### src/rtl/demux16x8_regbank_if.sv
// Write-back / issue bus of the register bank, with its registered read-out side.
interface demux16x8_regbank_if;
  logic        wr_en;
  logic [2:0]  wr_sel;
  logic [15:0] wr_data;
  logic [1:0]  wr_be;
  logic        busy_set;
  logic [2:0]  busy_sel;
  logic [15:0] data0;
  logic [15:0] data1;
  logic [15:0] data2;
  logic [15:0] data3;
  logic [15:0] data4;
  logic [15:0] data5;
  logic [15:0] data6;
  logic [15:0] data7;
  logic [7:0]  busy;
  logic [7:0]  wr_strobe;
  logic        err_unexpected;

  modport master (
    output wr_en, wr_sel, wr_data, wr_be, busy_set, busy_sel,
    input  data0, data1, data2, data3, data4, data5, data6, data7,
    input  busy, wr_strobe, err_unexpected
  );

  modport slave (
    input  wr_en, wr_sel, wr_data, wr_be, busy_set, busy_sel,
    output data0, data1, data2, data3, data4, data5, data6, data7,
    output busy, wr_strobe, err_unexpected
  );
endinterface

### src/rtl/demux16x8_regbank.sv
// 1-to-8 write-back demux into eight 16-bit registers with byte enables,
// a busy scoreboard, one-cycle write strobes and a sticky protocol-error flag.
module demux16x8_regbank #(
  parameter logic [15:0] RESET_VALUE = 16'h0000,
  parameter bit          CHECK_BUSY  = 1'b1
) (
  input logic                  clk,
  input logic                  reset,
  demux16x8_regbank_if.slave   bus
);

  localparam int unsigned NREG  = 8;
  localparam int unsigned DW    = 16;
  localparam int unsigned BYTEW = 8;

  logic [DW-1:0]   regs [NREG];
  logic [NREG-1:0] dsel;
  logic [NREG-1:0] set_vec;
  logic [NREG-1:0] clr_vec;
  logic [DW-1:0]   be_mask;
  logic [NREG-1:0] busy_q;
  logic [NREG-1:0] strobe_q;
  logic            err_q;

  // Decode destination / issue selects and expand byte enables to a bit mask.
  always_comb begin
    dsel    = NREG'(1) << bus.wr_sel;
    clr_vec = bus.wr_en ? dsel : '0;
    set_vec = bus.busy_set ? (NREG'(1) << bus.busy_sel) : '0;
    be_mask = {{BYTEW{bus.wr_be[1]}}, {BYTEW{bus.wr_be[0]}}};
  end

  // Register file: only enabled lanes of the selected register take new data.
  always_ff @(posedge clk or posedge reset) begin
    if (reset) begin
      for (int i = 0; i < NREG; i++) regs[i] <= RESET_VALUE;
    end else begin
      for (int i = 0; i < NREG; i++) begin
        if (clr_vec[i]) regs[i] <= (regs[i] & ~be_mask) | (bus.wr_data & be_mask);
      end
    end
  end

  // Strobe pulses with the updated data; scoreboard lets a same-cycle set beat the clear.
  always_ff @(posedge clk or posedge reset) begin
    if (reset) begin
      strobe_q <= '0;
      busy_q   <= '0;
    end else begin
      strobe_q <= clr_vec;
      busy_q   <= set_vec | (busy_q & ~clr_vec);
    end
  end

  generate
    if (CHECK_BUSY) begin : g_err
      // Sticky error on write-back to a register not marked busy before this edge.
      always_ff @(posedge clk or posedge reset) begin
        if (reset) err_q <= 1'b0;
        else       err_q <= err_q | (bus.wr_en & ~busy_q[bus.wr_sel]);
      end
    end else begin : g_noerr
      // Error checking disabled: flag held low.
      always_ff @(posedge clk or posedge reset) begin
        if (reset) err_q <= 1'b0;
        else       err_q <= 1'b0;
      end
    end
  endgenerate

  assign bus.data0          = regs[0];
  assign bus.data1          = regs[1];
  assign bus.data2          = regs[2];
  assign bus.data3          = regs[3];
  assign bus.data4          = regs[4];
  assign bus.data5          = regs[5];
  assign bus.data6          = regs[6];
  assign bus.data7          = regs[7];
  assign bus.busy           = busy_q;
  assign bus.wr_strobe      = strobe_q;
  assign bus.err_unexpected = err_q;

endmodule

### src/flat_wrapper.sv
// flat-port wrapper written by rule: the top's interface ports become plain ports
module demux16x8_regbank_flat 
#(
  parameter logic [15:0] RESET_VALUE = 16'h0000,
  parameter bit          CHECK_BUSY  = 1'b1
)
  (clk, reset, bus_wr_en, bus_wr_sel, bus_wr_data, bus_wr_be, bus_busy_set, bus_busy_sel, bus_data0, bus_data1, bus_data2, bus_data3, bus_data4, bus_data5, bus_data6, bus_data7, bus_busy, bus_wr_strobe, bus_err_unexpected);
  demux16x8_regbank_if bus_i ();
  input logic clk;
  input logic reset;
  input wire logic [$bits(bus_i.wr_en)-1:0] bus_wr_en;
  input wire logic [$bits(bus_i.wr_sel)-1:0] bus_wr_sel;
  input wire logic [$bits(bus_i.wr_data)-1:0] bus_wr_data;
  input wire logic [$bits(bus_i.wr_be)-1:0] bus_wr_be;
  input wire logic [$bits(bus_i.busy_set)-1:0] bus_busy_set;
  input wire logic [$bits(bus_i.busy_sel)-1:0] bus_busy_sel;
  output wire logic [$bits(bus_i.data0)-1:0] bus_data0;
  output wire logic [$bits(bus_i.data1)-1:0] bus_data1;
  output wire logic [$bits(bus_i.data2)-1:0] bus_data2;
  output wire logic [$bits(bus_i.data3)-1:0] bus_data3;
  output wire logic [$bits(bus_i.data4)-1:0] bus_data4;
  output wire logic [$bits(bus_i.data5)-1:0] bus_data5;
  output wire logic [$bits(bus_i.data6)-1:0] bus_data6;
  output wire logic [$bits(bus_i.data7)-1:0] bus_data7;
  output wire logic [$bits(bus_i.busy)-1:0] bus_busy;
  output wire logic [$bits(bus_i.wr_strobe)-1:0] bus_wr_strobe;
  output wire logic [$bits(bus_i.err_unexpected)-1:0] bus_err_unexpected;
  assign bus_i.wr_en = bus_wr_en;
  assign bus_i.wr_sel = bus_wr_sel;
  assign bus_i.wr_data = bus_wr_data;
  assign bus_i.wr_be = bus_wr_be;
  assign bus_i.busy_set = bus_busy_set;
  assign bus_i.busy_sel = bus_busy_sel;
  assign bus_data0 = bus_i.data0;
  assign bus_data1 = bus_i.data1;
  assign bus_data2 = bus_i.data2;
  assign bus_data3 = bus_i.data3;
  assign bus_data4 = bus_i.data4;
  assign bus_data5 = bus_i.data5;
  assign bus_data6 = bus_i.data6;
  assign bus_data7 = bus_i.data7;
  assign bus_busy = bus_i.busy;
  assign bus_wr_strobe = bus_i.wr_strobe;
  assign bus_err_unexpected = bus_i.err_unexpected;
  demux16x8_regbank #(.RESET_VALUE(RESET_VALUE), .CHECK_BUSY(CHECK_BUSY)) u_core (.clk(clk), .reset(reset), .bus(bus_i));
endmodule
### config.mk
export PLATFORM = ihp-sg13g2
export DESIGN_NAME = demux16x8_regbank_flat
export DESIGN_NICKNAME = d
export VERILOG_FILES = /design/src/rtl/demux16x8_regbank_if.sv /design/src/rtl/demux16x8_regbank.sv /design/src/flat_wrapper.sv
export SDC_FILE = /design/constraint.sdc
export NUM_CORES = 1
export LEC_CHECK = 0
export BUFFER_PORTS_ARGS = -buffer_cell sg13g2_buf_2
export CAP_MARGIN = 20
export CORE_MARGIN = 24
export CORE_UTILIZATION = 56
export CTS_CLUSTER_DIAMETER = 30
export DETAILED_ROUTE_END_ITERATION = 10
export PLACE_DENSITY = 0.87
export SLEW_MARGIN = 20
export SYNTH_ARGS = -nofsm -noshare
export SYNTH_HDL_FRONTEND = slang
export SYNTH_SLANG_ARGS = --single-unit
### constraint.sdc
create_clock -name clk -period 8.67 [get_ports clk]
set_clock_uncertainty 0.2 [all_clocks]
set_input_delay 0.4335 -clock clk [delete_from_list [all_inputs] [get_ports clk]]
set_output_delay 0.4335 -clock clk [all_outputs]
set_load 0.02 [all_outputs]
==> run metrics, run 1 <==
number of max-fanout violations in the final report=1; Bufs and invs on worst path=8; Metal3 routed wirelength=10.4 mm; fin worst setup slack=6.74 ns; setup repair after global routing missed its margin=false; via/cell ratio=5.93; DRC Markers=0; Inserted Clock Buffers=49; fin crit period=1.93 ns; top cell type by total area after synthesis=dfrbpq_1; status=finished, violations left; Root Driver=buf_4; Yosys top cell area share=69.8%; IO Port Bufs=172; Detail Route Antenna Nets=0; HPWL Detailed=17.0 mm; crit path kind=input pin to asynchronous set/reset pin; I/O pin total=173; CTS Sinks=145; Critical R2R Launch=u_core.bus.busy[7]$_DFF_PP0_; Die Wd=183 um; Tightest Hold Check Type=input pin to flip-flop; Min-Delay Startpoint=bus_busy_sel[1]; number of well taps=0; slew margin rel.=85.6%; Worst path max stage delay=0.26 ns; final core area utilization=71.7%; # rows=35; largest net degree at the start of global routing=17; setup total negative slack=0 ns; H-Tree Depth=5; final hold viol count=0; vias in the first global route=3925; Critical Path Fanout Max=8; final-report setup violation count=0; most used cell, CP=buf_1; CP required=8.71 ns; final worst-path cycle share=22.2%; core footprint=0.0178 mm^2; number of max-cap violations=0; Final Wtd Congestion=0.607; vias=3547; Starting Density=57.2%; die footprint=0.0334 mm^2; Final #Nets=613; Worst path slowest cell=buf_1; WL Metal4=98 um; Mapped Area=0.0102 mm^2; area grow syn2layout=25.3%; Die Height=183 um; Post-Place Worst Slack=6.35 ns; initial antenna violation count=0; total grt overflow=0; DRT Wirelength=22.4 mm; WL/cell=37.5 um; Fillers=694; First-pass DRT Iterations=4; failing checks=max-fanout violations; Placed Area=0.0118 mm^2; crit path capture type=asynchronous set/reset pin; register area share after synthesis=69.8%; share of layout cells above drive strength 1=39.8%; Lkg Pwr=425 nW; clock slew at reported path FFs=0.04 ns; Synth Area per Inst=29.4 um^2; cell family with most CP delay=buffers and inverters; first-pass GRT wire length=32.4 mm; Startpoint Class=input pin; Final Max Slew Viols=0; Post-Syn Instances=346; crit path cell chain=buf_2, inv_1, buf_1, buf_1, buf_1, buf_1, buf_1, buf_1; syn nets=374; drt initial violations=199; YS warnings=1; fmax=0.519 GHz; CTS tree=built; post-CTS setup buffer count=0; CP startpoint=reset; top cells by area, synth=dfrbpq_1 (70%), mux2_1 (23%), nor2_2 (1.7%); diode count=0; design area=0.0127 mm^2; Max VDD drop=0.000786 V; worst-margin pin slew=0.361 ns; register bit total from synthesis=145; WL Metal2=11.9 mm; Synth cell types=17; Worst-Skew Late Latency=0.42 ns; gr usage total=8.90%; Worst EP arrival=1.96 ns; CTS Buffer Depth=3; count of hold buffers inserted by post-cts repair=0; post-cts sizing count=0; pwr dens=151 mW/mm^2
## power by group
part           switching, mW  internal [mW]  total, mW
Combinational          0.169          0.143      0.312
Clock                  0.188          0.279      0.467
Sequential            0.0566           1.08       1.14
## worst register-to-register path, stage delays in order (launching register included)
cell and delay, ns:
dfrbpq_1 0.20, mux4_1 0.18, nor2_1 0.04, or4_1 0.19
## path summary, 6_finish.rpt
kind / end / slack [ns] / cells after the start
max: u_core.bus.data5[10]$_DFFE_PP0P_ / 6.74 / 8
min: u_core.bus.busy[3]$_DFF_PP0_ / 0.03 / 3
max in group clk: bus_data3[7] / 7.28 / 1
min in group asynchronous: u_core.bus.data2[6]$_DFFE_PP0P_ / 0.11 / 2
min reg2reg: u_core.bus.busy[6]$_DFF_PP0_ / 0.11 / 2
max reg2reg: u_core.bus.err_unexpected$_DFF_PP0_ / 7.74 / 3
## layer usage
metal   vias to the layer above  share of wire (%)  GRT usage, %
Metal1                     1849                  -             -
Metal2                     1670                 53          21.7
Metal4                        4               0.44             0
Metal5                        -              0.027             0
Metal3                       24                 46          14.6
## flip-flops by register name (all words and copies together), names as in the netlist
signal / cells
u_core.bus.data6: 16
u_core.bus.data0: 16
u_core.bus.data7: 16
u_core.bus.wr_strobe: 8
u_core.bus.data4: 16
u_core.bus.data2: 16
u_core.bus.err_unexpected: 1
u_core.bus.busy: 8
u_core.bus.data3: 16
u_core.bus.data5: 16
u_core.bus.data1: 16
## logic make-up (layout without fill, tap and decap cells)
logic type / Yosys count / in the layout / share of synthesized area, %
DFF: 145 / 145 / 69.8
muxes: 131 / 131 / 23.6
and+or+nand+nor: 44 / 44 / 4.14
AOI/OAI and AO/OA: 16 / 16 / 1.43
buffers and inverters: 10 / 262 / 1.03
## layout by cell type, fill, tap and decap left out
| cell | n |
|---|---|
| buf_2 | 172 |
| dfrbpq_1 | 145 |
| mux2_1 | 130 |
| buf_4 | 33 |
| buf_1 | 24 |
| inv_1 | 17 |
| nor2_2 | 16 |
| o21ai_1 | 16 |
| buf_8 | 16 |
| nor2_1 | 9 |
| nand2b_1 | 6 |
| nand2_1 | 3 |
| nand3b_1 | 2 |
| or2_1 | 2 |
| nand3_1 | 2 |
| nor3_1 | 2 |
| nand2_2 | 1 |
| mux4_1 | 1 |
| or4_1 | 1 |
## area by class of cell
type                            count  area [um^2]  share of cell area (%)
Inverter                            2         10.9                  0.0854
Sequential cell                   145         7100                    55.7
Timing Repair Buffer              196         1730                    13.6
Clock buffer                       49          856                    6.72
Multi-Input combinational cell    191         2960                    23.2
Clock inverter                     15         81.6                   0.640
## synthesized netlist by cell type
cell      number
nand2_2        1
mux2_1       130
nand2b_1       6
or4_1          1
inv_1          2
nor2_2        16
nand2_1        3
nand3_1        2
or2_1          2
o21ai_1       16
buf_1          3
mux4_1         1
nor2_1         9
nand3b_1       2
nor3_1         2
buf_4          5
dfrbpq_1     145
## through the flow
stage / hold slack [ns] / cells / power [mW]
detailed placement: 0.102 / 534 / 1.47
finish: 0.0261 / 598 / 1.92
global route: 0.0124 / 598 / 1.99
CTS: 0.00878 / 598 / 1.93
floorplan: 0.140 / 346 / 1.31
global placement: 0.102 / 534 / 1.46
No activity file was read; power rests on OpenSTA's default activity.
==> inputs of run 2 (changes only) <==
--- a/config.mk
+++ b/config.mk
@@ -8,10 +8,10 @@
 export BUFFER_PORTS_ARGS = -buffer_cell sg13g2_buf_2
 export CAP_MARGIN = 20
 export CORE_MARGIN = 24
-export CORE_UTILIZATION = 56
+export CORE_UTILIZATION = 52
 export CTS_CLUSTER_DIAMETER = 30
 export DETAILED_ROUTE_END_ITERATION = 10
-export PLACE_DENSITY = 0.87
+export PLACE_DENSITY = 0.82
 export SLEW_MARGIN = 20
 export SYNTH_ARGS = -nofsm -noshare
 export SYNTH_HDL_FRONTEND = slang
==> constraint.sdc (replaced) <==
create_clock -name clk -period 1.8 [get_ports clk]
set_clock_uncertainty 0.2 [all_clocks]
set_input_delay 0.09 -clock clk [delete_from_list [all_inputs] [get_ports clk]]
set_output_delay 0.09 -clock clk [all_outputs]
set_load 0.02 [all_outputs]
==> run 2 against run 1 <==
The flow still finishes with violations (max-fanout violations). Die area increased by 5.6%. Count of clock-buffer cells in the layout unchanged. First-iteration DRC count increased by 14%. Routed wire length increased by 8.4%. Setup slack got worse by 6.5 ns. Critical path type is now input pin to flip-flop.
==> run metrics, run 2 (synthesized netlist as in run 1, its figures left out) <==
Final Wtd Congestion=0.590; Worst EP arrival=1.55 ns; # rows=36; area grow syn2layout=37.5%; Starting Density=53.5%; setup slack, reg-to-reg=0.72 ns; Worst-Skew Late Latency=0.35 ns; most used cell, CP=dlygate4sd3_1; slew margin rel.=85.6%; Final #Nets=650; status=finished, violations left; Worst path max stage delay=0.42 ns; Critical R2R Launch=u_core.bus.busy[7]$_DFF_PP0_; clock slew at reported path FFs=0.03 ns; total grt overflow=0; Worst path slowest cell=dlygate4sd3_1; initial antenna violation count=0; Bufs and invs on worst path=4; worst-margin pin slew=0.361 ns; number of well taps=0; CTS Sinks=145; diode count=0; number of max-fanout violations in the final report=1; Final Max Slew Viols=0; post-CTS setup buffer count=0; share of layout cells above drive strength 1=38.1%; setup repair after global routing missed its margin=false; Detail Route Antenna Nets=0; vias=3869; setup total negative slack=0 ns; final worst-path cycle share=84.1%; First-pass DRT Iterations=4; Lkg Pwr=464 nW; Die Wd=188 um; most frequent cells in the layout=buf_2 (175), dfrbpq_1 (145), mux2_1 (130); r2r worst-path depth=3; IO Port Bufs=172; Fillers=676; DRT Wirelength=24.3 mm; fin crit period=1.51 ns; vias in the first global route=4236; largest net degree at the start of global routing=17; Die Height=188 um; WP depth=6; Root Driver=buf_8; core footprint=0.0190 mm^2; Worst Hold End=u_core.bus.data5[14]$_DFFE_PP0P_; fmax=0.660 GHz; Max VDD drop=0.00855 V; final-report setup violation count=0; WL/cell=38.3 um; Min Hold Slack=0.0409 ns; commonest non-fill, non-tap cell in the layout=buf_2; Min-Delay Startpoint=bus_wr_be[1]; crit path cell chain=dlygate4sd3_1, buf_2, nand2_1, dlygate4sd3_1, o21ai_1, dlygate4sd3_1; HPWL Detailed=17.3 mm; die footprint=0.0353 mm^2; reg2reg end=u_core.bus.busy[7]$_DFF_PP0_; post-cts sizing count=0; via/cell ratio=6.09; Hold Path Depth=4; Tightest Hold Check Type=input pin to flip-flop; DRC Markers=0; pwr dens=782 mW/mm^2; CP required=1.83 ns; drt initial violations=227; CTS Buffer Depth=3; first-pass GRT wire length=35.5 mm; crit path kind=input pin to flip-flop; CTS tree=built; Startpoint Class=input pin; Inserted Clock Buffers=49; final hold viol count=0; Critical Path Fanout Max=4; number of max-cap violations=0; crit path capture type=flip-flop; cell family with most CP delay=buffers and inverters; H-Tree Depth=5; I/O pin total=173; gr usage total=9.05%; failing checks=max-fanout violations
[run 2: cell types whose count changed in the layout (fill, tap and decap cells not counted), moves of 3 or more]
cell / previous run / this run
dlygate4sd3_1: 0 / 34
buf_4: 33 / 0
buf_8: 16 / 33
buf_16: 0 / 16
buf_2: 172 / 175
[run 2: routing by layer]
layer | global-route usage [%] | vias to the layer above | wire (um)
Metal5 | 0 | - | 0
Metal4 | 0 | 0 | 185
Metal2 | 22.2 | 1911 | 12800
Metal1 | - | 1923 | -
Metal3 | 14.8 | 35 | 11300
[run 2: worst register-to-register path, stage delays in order, from the launching register on]
cell and delay [ns]:
dfrbpq_1 0.19, o21ai_1 0.07, o21ai_1 0.07, dlygate4sd3_1 0.42
[run 2: layout make-up]
class                           count  area (um^2)  share of cell area (%)
Timing Repair Buffer              233         2320                    16.6
Sequential cell                   145         7100                    50.8
Multi-Input combinational cell    191         2960                    21.2
Clock buffer                       49         1500                    10.8
Inverter                            2         12.7                  0.0908
Clock inverter                     15         81.6                   0.584
[run 2: stage by stage]
step | util, % | instance area [um^2] | std cells | power, mW | worst slack (ns)
finish | 73.6 | 14000 | 635 | 10.9 | 0.286
global route | 73.6 | 14000 | 635 | 11.3 | 0.267
CTS | 73.5 | 14000 | 634 | 10.9 | 0.341
detailed placement | 62.3 | 11800 | 537 | 7.08 | 0.405
global placement | 62.3 | 11800 | 537 | 7.02 | 0.437
floorplan | - | 10200 | 346 | 6.28 | 0.0396
[run 2: what timing repair did]
action,4_1_cts,5_1_grt
setup endpoints to repair,0,0
endpoints found under the hold margin,168,2
hold buffers,33,1
[run 2: worst max path at each step]
| stage | startpoint | end |
|---|---|---|
| 6_report | bus_busy_sel[0] | u_core.bus.busy[7]$_DFF_PP0_ |
| 3_5_place_dp | bus_wr_sel[0] | u_core.bus.data2[13]$_DFFE_PP0P_ |
| 2_1_floorplan | reset | u_core.bus.busy[0]$_DFF_PP0_ |
| 4_1_cts | bus_busy_sel[2] | u_core.bus.busy[3]$_DFF_PP0_ |
| 3_3_place_gp | bus_wr_sel[0] | u_core.bus.data2[15]$_DFFE_PP0P_ |
| 5_1_grt | bus_busy_sel[0] | u_core.bus.busy[7]$_DFF_PP0_ |
[run 2: power breakdown]
group	total (mW)	internal, mW	switching [mW]
sequential	5.51	5.24	0.271
combinational	1.60	0.744	0.859
clock	3.82	2.66	1.16
